File: config.mk
export PLATFORM = ihp-sg13g2
export DESIGN_NAME = rom_arbiter
export DESIGN_NICKNAME = d
export VERILOG_FILES = /design/src/rtl/rom_arbiter.sv
export SDC_FILE = /design/constraint.sdc
export NUM_CORES = 1
export LEC_CHECK = 0
export ABC_AREA = 1
export BUFFER_PORTS_ARGS = -buffer_cell sg13g2_buf_4
export CAP_MARGIN = 20
export CORE_ASPECT_RATIO = 0.7
export CORE_MARGIN = 22
export CORE_UTILIZATION = 54
export CTS_BUF_LIST = sg13g2_buf_8
export CTS_CLUSTER_DIAMETER = 100
export CTS_CLUSTER_SIZE = 4
export DETAILED_ROUTE_END_ITERATION = 8
export PLACE_DENSITY = 0.84
export SYNTH_ARGS = -nofsm -noshare
export SYNTH_HDL_FRONTEND = slang
export SYNTH_SLANG_ARGS = --single-unit
File: constraint.sdc
create_clock -name clk -period 1.9 [get_ports clk]
set_clock_uncertainty 0.2 [all_clocks]
set_input_delay 0 -clock clk [delete_from_list [all_inputs] [get_ports clk]]
set_output_delay 0 -clock clk [all_outputs]
set_load 0.01 [all_outputs]
File: src/rtl/rom_arbiter.sv
// rom_arbiter: round-robin burst-read arbiter in front of a single-port,
// 1-cycle-latency ROM. Each grant issues len+1 consecutive addresses and
// returns the data tagged with the owner, plus a done pulse on the last word.
module rom_arbiter #(
   parameter int DATA_WIDTH = 8,
   parameter int ADDR_WIDTH = 10,
   parameter int LEN_WIDTH  = 10
) (
   input  logic                  clk,
   input  logic                  rst,
   input  logic                  req0,
   input  logic                  req1,
   input  logic [ADDR_WIDTH-1:0] base0,
   input  logic [ADDR_WIDTH-1:0] base1,
   input  logic [LEN_WIDTH-1:0]  len0,
   input  logic [LEN_WIDTH-1:0]  len1,
   output logic                  gnt0,
   output logic                  gnt1,
   output logic                  done0,
   output logic                  done1,
   output logic [ADDR_WIDTH-1:0] rom_addr,
   input  logic [DATA_WIDTH-1:0] rom_q,
   output logic [DATA_WIDTH-1:0] dout,
   output logic                  dout_vld,
   output logic                  dout_id,
   output logic                  busy
);

   typedef enum logic [1:0] {
      IDLE  = 2'd0,
      ISSUE = 2'd1,
      DRAIN = 2'd2
   } state_t;

   localparam logic [ADDR_WIDTH-1:0] ADDR_ONE = ADDR_WIDTH'(1);
   localparam logic [LEN_WIDTH-1:0]  LEN_ONE  = LEN_WIDTH'(1);

   state_t                  state, state_n;
   logic [ADDR_WIDTH-1:0]   addr_reg, addr_n;
   logic [LEN_WIDTH-1:0]    cnt, cnt_n;
   logic                    owner, owner_n;
   logic                    last_id, last_n;
   logic [ADDR_WIDTH-1:0]   rom_addr_r, rom_addr_n;
   logic [1:0]              gnt_r, gnt_n;
   logic [1:0]              done_r, done_n;
   logic                    vld_r, vld_n;
   logic                    win;
   logic [ADDR_WIDTH-1:0]   sel_base;
   logic [LEN_WIDTH-1:0]    sel_len;

   // Next-state and next-register logic for arbitration and burst issue.
   always_comb begin
      // NOTE: every signal gets a default first so no path through the case can infer a latch.
      state_n    = state;
      addr_n     = addr_reg;
      cnt_n      = cnt;
      owner_n    = owner;
      last_n     = last_id;
      rom_addr_n = rom_addr_r;
      gnt_n      = 2'b00;
      done_n     = 2'b00;
      vld_n      = 1'b0;
      // On a tie the requester not served last wins; otherwise the lone requester wins.
      win        = (req0 && req1) ? ~last_id : req1;
      sel_base   = win ? base1 : base0;
      sel_len    = win ? len1 : len0;

      case (state)
         IDLE: begin
            if (req0 || req1) begin
               owner_n    = win;
               rom_addr_n = sel_base;
               addr_n     = sel_base + ADDR_ONE;
               cnt_n      = sel_len;
               gnt_n      = win ? 2'b10 : 2'b01;
               state_n    = ISSUE;
            end
         end
         ISSUE: begin
            // The word addressed in this cycle comes back from the ROM next cycle.
            vld_n = 1'b1;
            if (cnt == '0) begin
               done_n  = owner ? 2'b10 : 2'b01;
               state_n = DRAIN;
            end else begin
               rom_addr_n = addr_reg;
               addr_n     = addr_reg + ADDR_ONE;
               cnt_n      = cnt - LEN_ONE;
            end
         end
         DRAIN: begin
            last_n  = owner;
            state_n = IDLE;
         end
         default: state_n = IDLE;
      endcase
   end

   // State and datapath registers; synchronous reset aborts any burst silently.
   always_ff @(posedge clk) begin
      // NOTE: sequential state uses non-blocking assignments so every register samples pre-edge values.
      if (rst) begin
         state      <= IDLE;
         addr_reg   <= '0;
         cnt        <= '0;
         owner      <= 1'b0;
         last_id    <= 1'b1;
         rom_addr_r <= '0;
         gnt_r      <= 2'b00;
         done_r     <= 2'b00;
         vld_r      <= 1'b0;
      end else begin
         state      <= state_n;
         addr_reg   <= addr_n;
         cnt        <= cnt_n;
         owner      <= owner_n;
         last_id    <= last_n;
         rom_addr_r <= rom_addr_n;
         gnt_r      <= gnt_n;
         done_r     <= done_n;
         vld_r      <= vld_n;
      end
   end

   assign gnt0     = gnt_r[0];
   assign gnt1     = gnt_r[1];
   assign done0    = done_r[0];
   assign done1    = done_r[1];
   assign rom_addr = rom_addr_r;
   assign dout_vld = vld_r;
   assign dout     = vld_r ? rom_q : '0;
   assign dout_id  = owner;
   assign busy     = (state != IDLE);

endmodule

* Word-level counts from Yosys, hierarchy flattened *
Index checks and enable logic that the tools add are counted.

operators by class
  $add $sub $neg = 3
  equality and inequality tests = 5
  muxes and demuxes = 19
  bitwise operators = 5
  reductions and logical operators = 11

operators by type and width
  cell                     number
  $mux W10                 8
  $pmux W10 S2             3
  $add A10 B1 Y10 const B  2
  $logic_not A10 Y1        1
  $sub A10 B1 Y10 const B  1
  $mux W2                  4
  $mux W8                  1
  $ne A2 B2 Y1 const B     3
  $reduce_or A3 Y1         2
  $not A1 Y1               5
  $pmux W2 S2              1
  $reduce_and A2 Y1        2
  $reduce_bool A2 Y1       2
  $reduce_and A3 Y1        1
  $eq A2 B1 Y1 const B     1
  $eq A2 B2 Y1 const B     1
  $logic_not A2 Y1         1
  $mux W1                  2
  $logic_and A1 B1 Y1      1
  $logic_or A1 B1 Y1       1

word-level totals
  register bits after elaboration = 39
  input port bits = 52
  output and inout bits = 25
  word-level logic and storage cells = 52

* Longest topological paths before layout *
Gate-level depths: netlist of the first run.

  word-level depth = 6
  mapped depth = 13

* Worst setup path before layout of the first run *
No wires, ideal clock.

  kind = register to register
  from = register cnt[0]
  to = register cnt[0]
  library setup time = 127 ps
  data arrival time = 1314 ps
  required time = 1573 ps
  slack = 260 ps
  cell stages (with the launch flop) = 13
  buffers on the path = 1
  period minus slack after synthesis = 1640 ps
  cells stage by stage = dfrbpq_1 > nor3_2 > nand3_1 > nor2_2 > nand2_2 > nor2_2 > nand3_1 > nand2_2 > nand2_2 > nor2_2 > inv_4 > buf_8 > o21ai_1

on the way
  word-level cells in the longest chain between the ends = 3
  elaborated cells on any way between the ends = 6

ends and longest elaborated chain
  element                                                      RTL line  text
  start, declared                                              40        logic [LEN_WIDTH-1:0] cnt, cnt_n;
  start signal, assigned                                       115       cnt <= cnt_n;
  $sub A10 B1 Y10 / $logic_not A10 Y1 (equally long branches)  88, 82
  $mux W10 / $ne A2 B2 Y1 (equally long branches)              n/a
  $pmux W10 S2 / $reduce_and A3 Y1 (equally long branches)     n/a

Several ways; a longest one is shown, not always the timed one. The select of a mux whose other input is x is not followed.
A chain may end at the register's enable or synchronous reset.

* Final worst setup path of the first run *
  from = register cnt[1]
  to = register addr_reg[9]

on the way
  word-level cells in the longest chain between the ends = 3

ends and longest elaborated chain
  element                             RTL line  text
  $logic_not A10 Y1                   82        if (cnt == '0) begin
  $ne A2 B2 Y1 (no source line)       n/a
  $reduce_and A3 Y1 (no source line)  n/a
  end signal, assigned                114       addr_reg <= addr_n;
  end, declared                       39        logic [ADDR_WIDTH-1:0] addr_reg, addr_n;

No other way between the ends.

==> results of run 1 <==
[power groups by stage]
stage	Combinational [W]	Sequential, W	Clock, W
finish	0.000840	0.00138	0.000578
global route	0.000896	0.00139	0.000608
CTS	0.000687	0.00137	0.000563
detailed placement	0.000611	0.00137	0
global placement	0.000595	0.00137	0
floorplan	0.000367	0.00137	0
[how the worst min path moves through the flow]
stage	end	depth (start not counted)	slack, ns	from
after global placement	addr_reg[7]	2	-0.03	rst
final	cnt[8]	5	-0.04	len0[8]
after detailed placement	addr_reg[7]	2	-0.03	rst
after CTS	dout[3]	4	0.0006	rom_q[3]
after floorplan	addr_reg[7]	1	-0.15	rst
after global routing	cnt[8]	5	-0.02	len0[8]
[timing repair]
action | in CTS | in global routing
endpoints found under the hold margin | 35 | 0
endpoints found under the setup margin | 14 | 28
pin swaps | 1 | 12
gates resized for setup | 0 | 14
hold buffers | 34 | 0
setup buffers | 2 | 28
[cells in the final DEF, fill, tap and decap left out, drive strengths merged]
| cell type | n |
|---|---|
| a21o | 2 |
| a21oi | 20 |
| a22oi | 11 |
| and2 | 1 |
| buf | 136 |
| dfrbpq | 39 |
| dlygate4sd3 | 33 |
| inv | 44 |
| nand2 | 68 |
| nand2b | 11 |
| nand3 | 17 |
| nand3b | 2 |
| nand4 | 1 |
| nor2 | 17 |
| nor2b | 6 |
| nor3 | 7 |
| o21ai | 35 |
| tiehi | 39 |
| xnor2 | 5 |
[critical path: cells and delay by family, from the launching register on]
kind / cells / cell delay [ns]
buffers and inverters: 1 / 0.12
flip-flops: 1 / 0.21
AND/OR/NAND/NOR: 12 / 1.36
[through the flow]
stage               util [%]  total power (W)  hold slack [ns]  setup slack (ns)  setup TNS (ns)
global route            87.8          0.00289          -0.0198            -0.219           -3.68
CTS                     84.4          0.00262         0.000578           0.00146               0
detailed placement      73.8          0.00198          -0.0259           -0.0500          -0.261
floorplan                  -          0.00174           -0.147             0.260               0
global placement        73.8          0.00196          -0.0337            0.0915               0
finish                  87.8          0.00280          -0.0410            -0.133           -2.11
[logic make-up after synthesis]
| group | Yosys count | synth area share, % |
|---|---|---|
| AND/OR/NAND/NOR | 130 | 26.5 |
| AO/OA/AOI/OAI | 68 | 15.8 |
| buffers and inverters | 53 | 8.90 |
| flip-flops | 39 | 46.8 |
| XOR/XNOR | 5 | 1.78 |
| other | 1 | 0.178 |
[layer usage]
layer | up-vias | GRT usage (%)
Metal5 | - | 0
Metal4 | 13 | 0.827
Metal1 | 1345 | -
Metal3 | 289 | 13.9
Metal2 | 1343 | 23.6
[area by class of cell]
| cell class | instances | share of cell area [%] |
|---|---|---|
| Sequential cell | 39 | 29.3 |
| Clock buffer | 9 | 3.25 |
| Multi-Input combinational cell | 203 | 27.8 |
| Clock inverter | 1 | 0.0833 |
| Timing Repair Buffer | 160 | 31.6 |
| Tie cell | 39 | 4.33 |
| Inverter | 43 | 3.72 |
==> impl_summary.md, run 1 <==
Final layout
0 antenna diodes ended up in the layout. After the last flow step, the layout net total stands at 547. The proportion of layout cells with a drive suffix above 1 is 23.3%. The layout has 229 filler cells. Relative to the synthesized area, the layout overhead comes to 60.3%. After routing the design area is 6540 sq um.

The sequential cells in the finished layout cover a total of 1910 sq um. The count of non-filler cells in the finished layout is 494. In the final layout, the multi-input gates occupy 1820 sq um.

Synthesis
The post-synthesis average cell area is 13.8 sq um. By area the synthesized netlist is led by sg13g2_dfrbpq_1, sg13g2_nand2_1, sg13g2_o21ai_1. The part of the Yosys area used for sequential elements is 46.8%. The register bit count reported by yosys is 39. The synthesized netlist contains 25 unique library cells. The count of synthesis-stage warnings from yosys is 1.

The most common cell in the netlist is sg13g2_nand2_1. In this run the biggest area consumer among cell types represents 46.8% of the synthesized area. The number of standard cells after synthesis is 296. Sorting the synthesized cells by how often they occur yields sg13g2_nand2_1, sg13g2_inv_1, sg13g2_dfrbpq_1. The library cell occupying the most area in the post-synthesis netlist is sg13g2_dfrbpq_1. The post-synth design cell area is 4080 sq um.

In the synthesized netlist the dominant register cell turns out to be sg13g2_dfrbpq_1.

Worst setup path
The worst register-to-register path ends at addr_reg[9]. For the worst setup path, the data arrival time is 1.87 ns. Setup slack on the worst reg-to-reg path comes out at -0.13 ns. Traced cell by cell, the critical path runs through nor3_2, nand3_1, nor2_2, nand2_2, nor2_2, nand3_1, nand2_2, nand2_2, buf_1, nand2b_1, nand2_2, nand2b_1, nor2b_1.

The data required time at the worst endpoint is 1.74 ns. The critical path is of the flip-flop to flip-flop type. The start of the worst register-to-register path is cnt[1]. The most numerous cell type found on the critical path is sg13g2_nand2_2. The timing endpoint of the critical path is addr_reg[9]. The delay of the slowest critical-path stage is 0.21 ns.

Of all nets on the critical path, the largest fanout is 7. The endpoint type of the worst setup path is a flip-flop. The startpoint type of the worst setup path is a flip-flop. For this design, the slowest cell found on the critical path is sg13g2_dfrbpq_2. The worst register-to-register path has a depth of 13. The beginning of the critical path is cnt[1].

Detailed routing
The per-cell via count in the routed design is 6.05. For this block, the routed nets add up to 14200 um of wire. The starting DRC count in detailed routing is 265. In this run the top signal layer used is Metal5. The pre-antenna-repair detailed-routing pass consisted of 4 iterations.

Wire segments on Metal3 add up to 5470 um in the final route. The detailed router placed 2990 vias in this run. The antenna violation net count after detailed routing is 0. After detailed routing, the average wire length per cell comes to 28.7 um.

The Metal4 wirelength from detailed routing is 1970 um. For this run, design rule violations remaining after detail routing come to 0. The wire length on Metal2 is 6640 um.

Floorplanning
During tapcell insertion the tool placed 0 well taps. The die is 148 um wide. In this run the count of I/O pins placed on the die edge is 77. In this run the vertical extent of the chip is 117 um. For this configuration, the core starts out at a cell density of 54.8%.

The floorplan has 19 rows. The die covers 17300 sq um. In this run the standard cell core region covers 7450 sq um.

GRT
For this run, the total global-route usage over all layers was measured as 9.27%. The number of global-route vias before repair is 2583. The total overflow left after global routing is 0. The number of antenna violations at the first check in global routing is 0. The first global-routing pass estimated 17800 um of wire.

The maximum number of pins on one net before global-route repair is 9.

STA
The count of endpoints failing hold in the final timing report is 1. The headroom to the max-slew limit is 86.8%. The final period utilization is 107%. The final-report max-slew violation count is 0. Across all setup checks in the final design, the least slack found is -0.133 ns. The number of max-fanout violations in the final report is 0. Hold timing on the final database bottoms out at a slack of -0.0410 ns. The highest clock rate is 0.492 GHz. For the finished layout, the period the worst path requires is 2.03 ns. Setup violations remaining at the end of the flow were counted as 27.

Setup repair after global routing could not meet its margin everywhere. The transition time of the tightest slew-check pin is 0.332 ns.

Place
The number of port buffers is 76. The routability congestion estimate from global placement is 0.557. Once detailed placement completed, the half-perimeter wirelength came to 8050 um. In this run the cell area measured after placement is 5490 sq um. The number of placed cells counting well taps is 421.

Clock network
Buffers inserted during clock tree synthesis total 9. The buffer levels on the longest clock path is 2. The clock reaches the later pin of the worst-skew pair after 0.18 ns. For this design, the sink count on the clock tree is 39.

In this run the number of H-tree levels came out at 3. The clock-pin slew of the registers on the worst-case setup and hold paths is 0.03 ns. The root buffer cell chosen for the clock tree is sg13g2_buf_8. TritonCTS built the clock tree.

Power and ir drop
The combinational group share of total power is 30.1%. The internal power of the cells totals 0.00203 W. The switching power as a share of total power is 27.2%. IR analysis of the VDD net gives a maximum drop of 5870 uV. In this run the power spent charging and discharging nets is 0.000761 W.

For this design the ratio of total power to cell area is 428 nW/um^2. The sequential share of power is 49.3%. Summed over all cells, the static leakage comes to 126 nW. The relative contribution of the clock network to total power is 20.7%.

Outcome
The checks that failed: hold timing, setup timing. The flow ran to the end, but the final reports show violations.

Min path
The class of the tightest hold or removal check is primary input to flip-flop.

Flow run
Across the run, the number of max-cap violations was 0.
Note: power is estimated with default switching activity, not from simulation.
==> run 2, diff against run 1 <==
- BUFFER_PORTS_ARGS: -buffer_cell sg13g2_buf_4 -> not set
- CORE_UTILIZATION: 54 -> 58
- DONT_BUFFER_PORTS: not set -> 1
- PLACE_DENSITY: 0.84 -> 0.76
==> run 2 against run 1 <==
The run now ends clean. Count of clock-buffer cells in the layout did not move. Combinational power fell by 21%. Via count fell by 22%. Clock power fell by 3.8%. Fmax rose by 7.1%. First-iteration DRC count fell by 58%. Critical path type unchanged. Largest power group unchanged.
==> impl_summary.md, run 2 (synthesis results as in run 1) <==
STA
The final period utilization is 100% (-7.1 points). The clock period minus final worst setup slack is 1.90 ns (-0.134 ns). The final-report max-slew violation count is 0 (unchanged). The number of max-fanout violations in the final report is 0 (unchanged). The headroom to the max-slew limit is 88.5% (+1.7 points).

The count of endpoints failing hold in the final timing report is 0 (-1). The highest clock rate is 0.526 GHz (+7.1%). The transition time of the tightest slew-check pin is 0.289 ns (-0.0428 ns). The number of setup violations in the final report came to 0 (-100%). The final hold slack came to 0.0220 ns (+0.0630 ns). The setup total negative slack came to 0 ns (+2.11 ns).

Worst setup path
The total number of cells along the worst setup path was 11 (-2). The start of the worst register-to-register path is cnt[1]. Tracing the worst setup path back leads to its startpoint at cnt[1]. The depth of the worst register-to-register path came to 11 (-2).

The class of the most critical setup path is flip-flop to flip-flop. Among cell families on the critical path, the largest total delay comes from simple AND/OR/NAND/NOR gates. The most critical setup path has its endpoint at cnt[8]. The combined buffer and inverter count along the critical path is 2 (+1). The worst setup path is launched from a flip-flop.

The data required time at the worst endpoint is 1.74 ns (about the same). The register-to-register setup slack was 0.0005 ns (+0.13 ns). The delay of the slowest critical-path stage is 0.40 ns (+0.19 ns). The biggest fanout along the worst timing path came to 4 (-3). The most numerous cell on the critical path is sg13g2_nor2_2. The worst setup path is captured at a flip-flop.

The endpoint of the most critical register-to-register path is cnt[8]. The worst path arrival time is 1.74 ns (-0.13 ns). The signal on the critical path passes through nor3_2, nand3_1, nor2_2, nand2_2, nor2_2, buf_2, xnor2_1, a22oi_1, dlygate4sd3_1, nand2_1, o21ai_1. The slowest stage of the critical path belongs to the cell sg13g2_dlygate4sd3_1.

GRT
The aggregate global-route resource usage is 8.27% (-1.0 points). The overall overflow remaining after global route was 0 (unchanged). The wire length of the first global-routing pass came to 14900 um (-17%). The number of global-route vias before repair was 2269 (-12%). The maximum number of pins on one net before global-route repair was 9 (unchanged). The number of antenna violations at the first check in global routing is 0 (unchanged).

Place
The routability congestion estimate from global placement came to 0.582 (+4.5%). The total cell area at the placement stage is 4380 sq um (-20%). The placed wire-length estimate after detailed placement is 6950 um (-14%). The number of placed cells counting well taps came to 343 (-19%). The number of port buffers is 0 (-100%).

Clock network
The number of clock sinks seen by CTS is 39 (unchanged). The number of buffers inserted during clock tree synthesis came to 9 (unchanged). The buffer levels on the longest clock path is 2 (unchanged).

TritonCTS built the clock tree. The insertion delay of the later-clocked pin in the worst-skew pair is 0.17 ns (about the same). The CTS H-tree depth is 3 (unchanged). The clock-pin slew of the registers on the worst-case setup and hold paths is 0.03 ns (about the same). The clock root buffer master is sg13g2_buf_8.

Final layout
In the layout the commonest cells are sg13g2_nand2_1, sg13g2_dlygate4sd3_1, sg13g2_inv_1. The utilization of the core after routing is 82.5% (-5.3 points). The leading cell type in the layout, fill and taps excluded is sg13g2_nand2_1. The number of antenna cells inserted is 0 (unchanged). The area used by multi-input combinational logic is 1810 sq um (-0.60%).

The final net count is 476 (-13%). The proportion of layout cells with a drive suffix above 1 is 8.04% (-15 points). Compared with the post-synthesis result, the final layout area differs by 37.4%. The number of inserted filler cells in the final layout is 243 (+6.1%).

The area used by sequential logic in the layout was 1910 sq um (about the same). The count of non-filler cells in the finished layout was 423 (-14%). The cell area after layout is 5600 sq um (-14%).

Outcome
The run finished with clean final reports.

Min path
The worst hold path begins at base1[1]. The worst hold path belongs to the class primary input to flip-flop.

Floorplanning
The die boundary height came to 114 um (-2.2%). The number of tap instances was 0 (unchanged). The number of placed I/O pins is 77 (unchanged). The starting density of the core is 60.0% (+5.3 points).

The total core area was 6790 sq um (-8.8%). The die outline width is 144 um (-2.5%). The number of standard-cell rows in the floorplan came to 18 (-1). The area of the die is 16500 sq um (-4.6%).

Detailed routing
The per-cell routed wire length is 24.6 um (-14%). The per-cell via count in the routed design came to 5.55 (-8.4%). The DRC violation count after routing was 0 (unchanged). The iteration count of the initial detailed-routing pass came to 4 (unchanged).

The total length of routed wires is 10400 um (-27%). The via count was 2346 (-22%). The starting DRC count in detailed routing is 112 (-58%). The antenna violation net count after detailed routing is 0 (unchanged).

Power and ir drop
The relative contribution of the clock network to total power came to 21.4% (+0.7 points). The reported leakage power came to 122 nW (-3.2%). The sequential share of power came to 53.1% (+3.8 points). The power per cell area was 464 nW/um^2 (+8.5%). The combinational group share of total power is 25.5% (-4.6 points).

The maximum vdd ir drop is 6980 uV (+19%). The switching power as a share of total power came to 24.3% (-2.9 points). The switching power total is 0.000633 W (-17%). The internal power consumption is 0.00197 W (-3.3%).

Flow run
The number of max-cap violations is 0 (unchanged).
==> run 2: cell types whose count changed in the layout (fill, tap and decap cells not counted) <==
cell                  previous run  this run
sg13g2_buf_1                    41        30
sg13g2_buf_2                     7         5
sg13g2_buf_4                    77         3
sg13g2_buf_8                    11         9
sg13g2_dfrbpq_1                 38        39
sg13g2_dfrbpq_2                  1         0
sg13g2_dlygate4sd3_1            33        51
sg13g2_inv_1                    41        40
sg13g2_inv_4                     1         2
sg13g2_nand2_1                  59        62
sg13g2_nand2_2                   9         6
==> run 2: layout make-up <==
type	count	area share, %
sequential	39	34.1
multi-input combinational	203	32.2
timing repair buffer	89	20.3
tie	39	5.05
inverter	43	4.44
clock buffer	9	3.79
clock inverter	1	0.0971
==> run 2: worst min path at each step <==
stage / end / slack (ns) / cells after the start
6_report: addr_reg[1] / 0.02 / 5
5_1_grt: addr_reg[1] / 0.07 / 5
4_1_cts: addr_reg[1] / 0.01 / 5
3_5_place_dp: addr_reg[7] / -0.13 / 1
3_3_place_gp: addr_reg[7] / -0.13 / 1
2_1_floorplan: addr_reg[7] / -0.15 / 1
==> run 2: layer usage <==
metal,global-route usage [%],share of wire (%),wire [um]
Metal5,0,0.19,20
Metal4,0,5.4,564
Metal3,13.5,47,4840
Metal2,20.7,48,4970
==> run 2: per-stage QoR <==
step	total power [W]	setup WS, ns
6_report	0.00260	0.000540
5_1_grt	0.00272	-0.0640
4_1_cts	0.00255	0.00840
3_5_place_dp	0.00185	0.0218
3_3_place_gp	0.00184	0.0941
2_1_floorplan	0.00174	0.260
==> run 2: worst reg2reg max path, stage by stage (launching register included) <==
cell,delay [ns]
sg13g2_dfrbpq_1,0.21
sg13g2_nor3_2,0.14
sg13g2_nand3_1,0.15
sg13g2_nor2_2,0.12
sg13g2_nand2_2,0.07
sg13g2_nor2_2,0.07
sg13g2_buf_2,0.10
sg13g2_xnor2_1,0.06
sg13g2_a22oi_1,0.08
sg13g2_dlygate4sd3_1,0.40
sg13g2_nand2_1,0.10
sg13g2_o21ai_1,0.06
==> run 2: power groups by stage <==
stage | logic (W) | registers [W] | clock network (W)
after floorplan | 0.000367 | 0.00137 | 0
after global placement | 0.000449 | 0.00139 | 0
after detailed placement | 0.000458 | 0.00139 | 0
after CTS | 0.000601 | 0.00138 | 0.000569
after global routing | 0.000722 | 0.00139 | 0.000599
final | 0.000663 | 0.00138 | 0.000556
==> run 2: timing repair <==
action / 4_1_cts / 5_1_grt
hold endpoints to repair: 47 / 1
setup endpoints to repair: 0 / 29
resized for setup: 0 / 12
hold buffers: 52 / 1
setup buffers: 0 / 19
==> run 3, diff against run 2 <==
- ABC_AREA: 1 -> not set
==> run 3 against run 2 <==
Global-route usage up 0.065 points. Die area up 0.85%. Combinational power is 11% lower. Critical path type unchanged. Critical endpoint is now addr_reg[5].
==> impl_summary.md, run 3 <==
Outcome
The flow ran to the end, and the final reports show no timing, DRC or antenna violations.

Clock network
The insertion delay of the later-clocked pin in the worst-skew pair is 0.17 ns (about the same). The CTS H-tree depth is 3 (unchanged). Clock tree synthesis selected as its root buffer the cell sg13g2_buf_8. The number of buffers inserted during clock tree synthesis is 9 (unchanged). The clock-pin slew of the registers on the worst-case setup and hold paths is 0.03 ns (about the same). TritonCTS built the clock tree. The buffer levels on the longest clock path is 2 (unchanged). The number of clock sinks seen by CTS came to 39 (unchanged).

STA
The number of setup violations in the final report came to 0 (unchanged). The final hold slack is 0.0145 ns (-0.00751 ns). The highest clock rate was 0.551 GHz (+4.6%). The headroom to the max-slew limit was 90.6% (+2.1 points). The count of endpoints failing hold in the final timing report is 0 (unchanged).

The final-report max-slew violation count is 0 (unchanged). The final period utilization is 95.5% (-4.4 points). The number of max-fanout violations in the final report was 0 (unchanged).

The transition time of the tightest slew-check pin is 0.236 ns (-0.0537 ns). The clock period minus final worst setup slack was 1.82 ns (-0.0841 ns).

Detailed routing
The DRC violation count after routing came to 0 (unchanged). The iteration count of the initial detailed-routing pass is 4 (unchanged). The antenna violation net count after detailed routing came to 0 (unchanged). The starting DRC count in detailed routing came to 140 (+25%).

The total length of routed wires is 10100 um (-3.3%). The via count is 2244 (-4.3%). The per-cell via count in the routed design is 6.05 (+9.1%).

The per-cell routed wire length came to 27.1 um (+10%).

Worst setup path
The startpoint type of the worst setup path is a flip-flop. The class of the most critical setup path is flip-flop to flip-flop. The data required time at the worst endpoint was 1.75 ns (about the same). The worst path arrival time is 1.66 ns (-0.08 ns). The biggest fanout along the worst timing path is 7 (+3). STA classifies the critical path endpoint as a flip-flop.

The depth of the worst register-to-register path is 9 (-2).

Synthesis
The register bit count reported by yosys came to 39 (unchanged). The post-synthesis average cell area was 15.2 sq um (+10%). In the synthesized netlist the dominant register cell turns out to be sg13g2_dfrbpq_1. The count of synthesis-stage warnings from yosys is 1 (unchanged). The number of standard cells after synthesis is 272 (-8.1%). Ranked by total cell area, the synthesized netlist is headed by sg13g2_dfrbpq_1, sg13g2_a21oi_1, sg13g2_mux2_1. The most common cell in the netlist is sg13g2_dfrbpq_1. The post-synth design cell area is 4130 sq um (+1.3%). The commonest cells after synthesis are sg13g2_dfrbpq_1, sg13g2_a21oi_1, sg13g2_nand2_1. The share of the synthesized area in the top cell type is 46.2% (-0.60 points).

The part of the Yosys area used for sequential elements is 46.2% (-0.60 points). The count of different cell masters after synthesis came to 29 (+16%). The library cell occupying the most area in the post-synthesis netlist is sg13g2_dfrbpq_1.

Floorplanning
The number of standard-cell rows in the floorplan came to 18 (unchanged). The die outline width is 145 um (+0.45%). The die boundary height is 115 um (+0.40%).

The number of placed I/O pins came to 77 (unchanged). The starting density of the core came to 60.5% (+0.48 points). The number of tap instances is 0 (unchanged). The total core area is 6830 sq um (+0.48%).

The area of the die was 16600 sq um (+0.85%).

Final layout
The proportion of layout cells with a drive suffix above 1 is 4.04% (-4.0 points). The growth of design area from synthesis to finish is 27.8%. The number of antenna cells inserted is 0 (unchanged).

The cell area after layout is 5280 sq um (-5.8%). The library cells used most frequently in the layout, excluding fill and tap cells, are sg13g2_dfrbpq_1, sg13g2_tiehi, sg13g2_a21oi_1. The final net count came to 424 (-11%). The count of non-filler cells in the finished layout was 371 (-12%).

GRT
The wire length of the first global-routing pass is 14900 um (+0.44%). The number of global-route vias before repair was 2211 (-2.6%). The global-route track usage on Metal4 came to 0.531% (+0.53 points).

The global-route layer with the greatest usage is Metal2. The maximum number of pins on one net before global-route repair is 32 (+23). The aggregate global-route resource usage came to 8.34% (+0.065 points).

The overall overflow remaining after global route is 0 (unchanged). The global-route track usage on Metal2 came to 21.5% (+0.86 points). The number of antenna violations at the first check in global routing is 0 (unchanged). The Metal3 track demand over resource in global routing is 12.7% (-0.76 points).

Place
The routability congestion estimate from global placement is 0.622 (+6.9%). The number of port buffers is 0 (unchanged). The total cell area at the placement stage came to 4460 sq um (+1.9%).

The number of placed cells counting well taps came to 321 (-6.4%). The placed wire-length estimate after detailed placement was 6910 um (-0.55%).

Power and ir drop
The maximum vdd ir drop is 3970 uV (-43%). The power per cell area is 479 nW/um^2 (+3.2%). The reported leakage power came to 134 nW (+9.6%).

Min path
The tightest min-delay check is of the primary input to flip-flop type. The number of instances on the worst hold path was 4 (-1).

Flow run
The number of max-cap violations came to 0 (unchanged).
run 3: cell types whose count changed in the layout (fill, tap and decap cells not counted), moves of 12 or more:
| cell | before | now |
|---|---|---|
| sg13g2_and2_1 | 1 | 17 |
| sg13g2_o21ai_1 | 35 | 19 |
| sg13g2_mux2_1 | 0 | 14 |
| sg13g2_nor2_1 | 13 | 25 |
| sg13g2_nand2_1 | 62 | 32 |
| sg13g2_inv_1 | 40 | 11 |
| sg13g2_a21oi_1 | 20 | 35 |
| sg13g2_dlygate4sd3_1 | 51 | 33 |
run 3: report_power, final:
group | internal [W] | switching, W | total [W]
sequential | 0.00130 | 0.0000692 | 0.00137
combinational | 0.000250 | 0.000341 | 0.000591
clock | 0.000349 | 0.000214 | 0.000563
total | 0.00190 | 0.000624 | 0.00253
run 3: final cells by class:
cell class / count / area (sq um)
inverter: 10 / 54.4
clock inverter: 1 / 5.44
tie: 39 / 283
sequential: 39 / 1910
multi-input combinational: 205 / 2010
timing repair buffer: 68 / 800
clock buffer: 9 / 212
fill: 286 / 1550
run 3: path summary, 6_finish.rpt:
| path | startpoint | slack (ns) | endpoint |
|---|---|---|---|
| setup / recovery | state[0] | 0.08 | addr_reg[5] |
| hold / removal | base0[8] | 0.01 | addr_reg[8] |
| setup reg to reg | state[0] | 0.08 | addr_reg[5] |
| hold reg to reg | addr_reg[8] | 0.09 | addr_reg[8] |
run 3: repair_timing:
item                                   CTS  global route
hold buffers                            33             0
setup endpoints to repair                0             5
endpoints found under the hold margin   47             0
resized for setup                        0             2
setup buffers                            0             2
run 3: logic make-up (layout without fill, tap and decap cells):
kind of cell	after synthesis	count (layout)	share of synthesized area (%)
simple gates	117	117	24.1
compound gates	67	67	15.9
flops	39	39	46.2
buf+inv	27	88	4.96
mux	14	14	6.15
xor+xnor	7	7	2.46
other cells	1	39	0.176
run 3: through the flow:
stage	worst slack, ns	power [W]	setup TNS [ns]	util [%]
after floorplan	0.248	0.00176	0	-
after global placement	0.219	0.00188	0	65.4
after detailed placement	0.169	0.00189	0	65.4
after CTS	0.0312	0.00251	0	76.5
after global routing	-0.0294	0.00264	-0.0695	77.3
final	0.0846	0.00253	0	77.3
run 3: critical path, cell delays in order, from the launching register on:
cell and delay [ns]:
sg13g2_dfrbpq_1 0.20, sg13g2_nor2b_1 0.22, sg13g2_buf_1 0.19, sg13g2_nor2_1 0.06, sg13g2_a221oi_1 0.18, sg13g2_buf_1 0.17, sg13g2_nand3_1 0.19, sg13g2_nor3_1 0.16
sg13g2_nor2_1 0.06, sg13g2_a21oi_1 0.07
run 3: routing by layer:
layer | routed length [um] | vias up
Metal1 | - | 1138
Metal2 | 5000 | 1028
Metal3 | 4500 | 78
Metal4 | 557 | 0
Metal5 | 0 | -
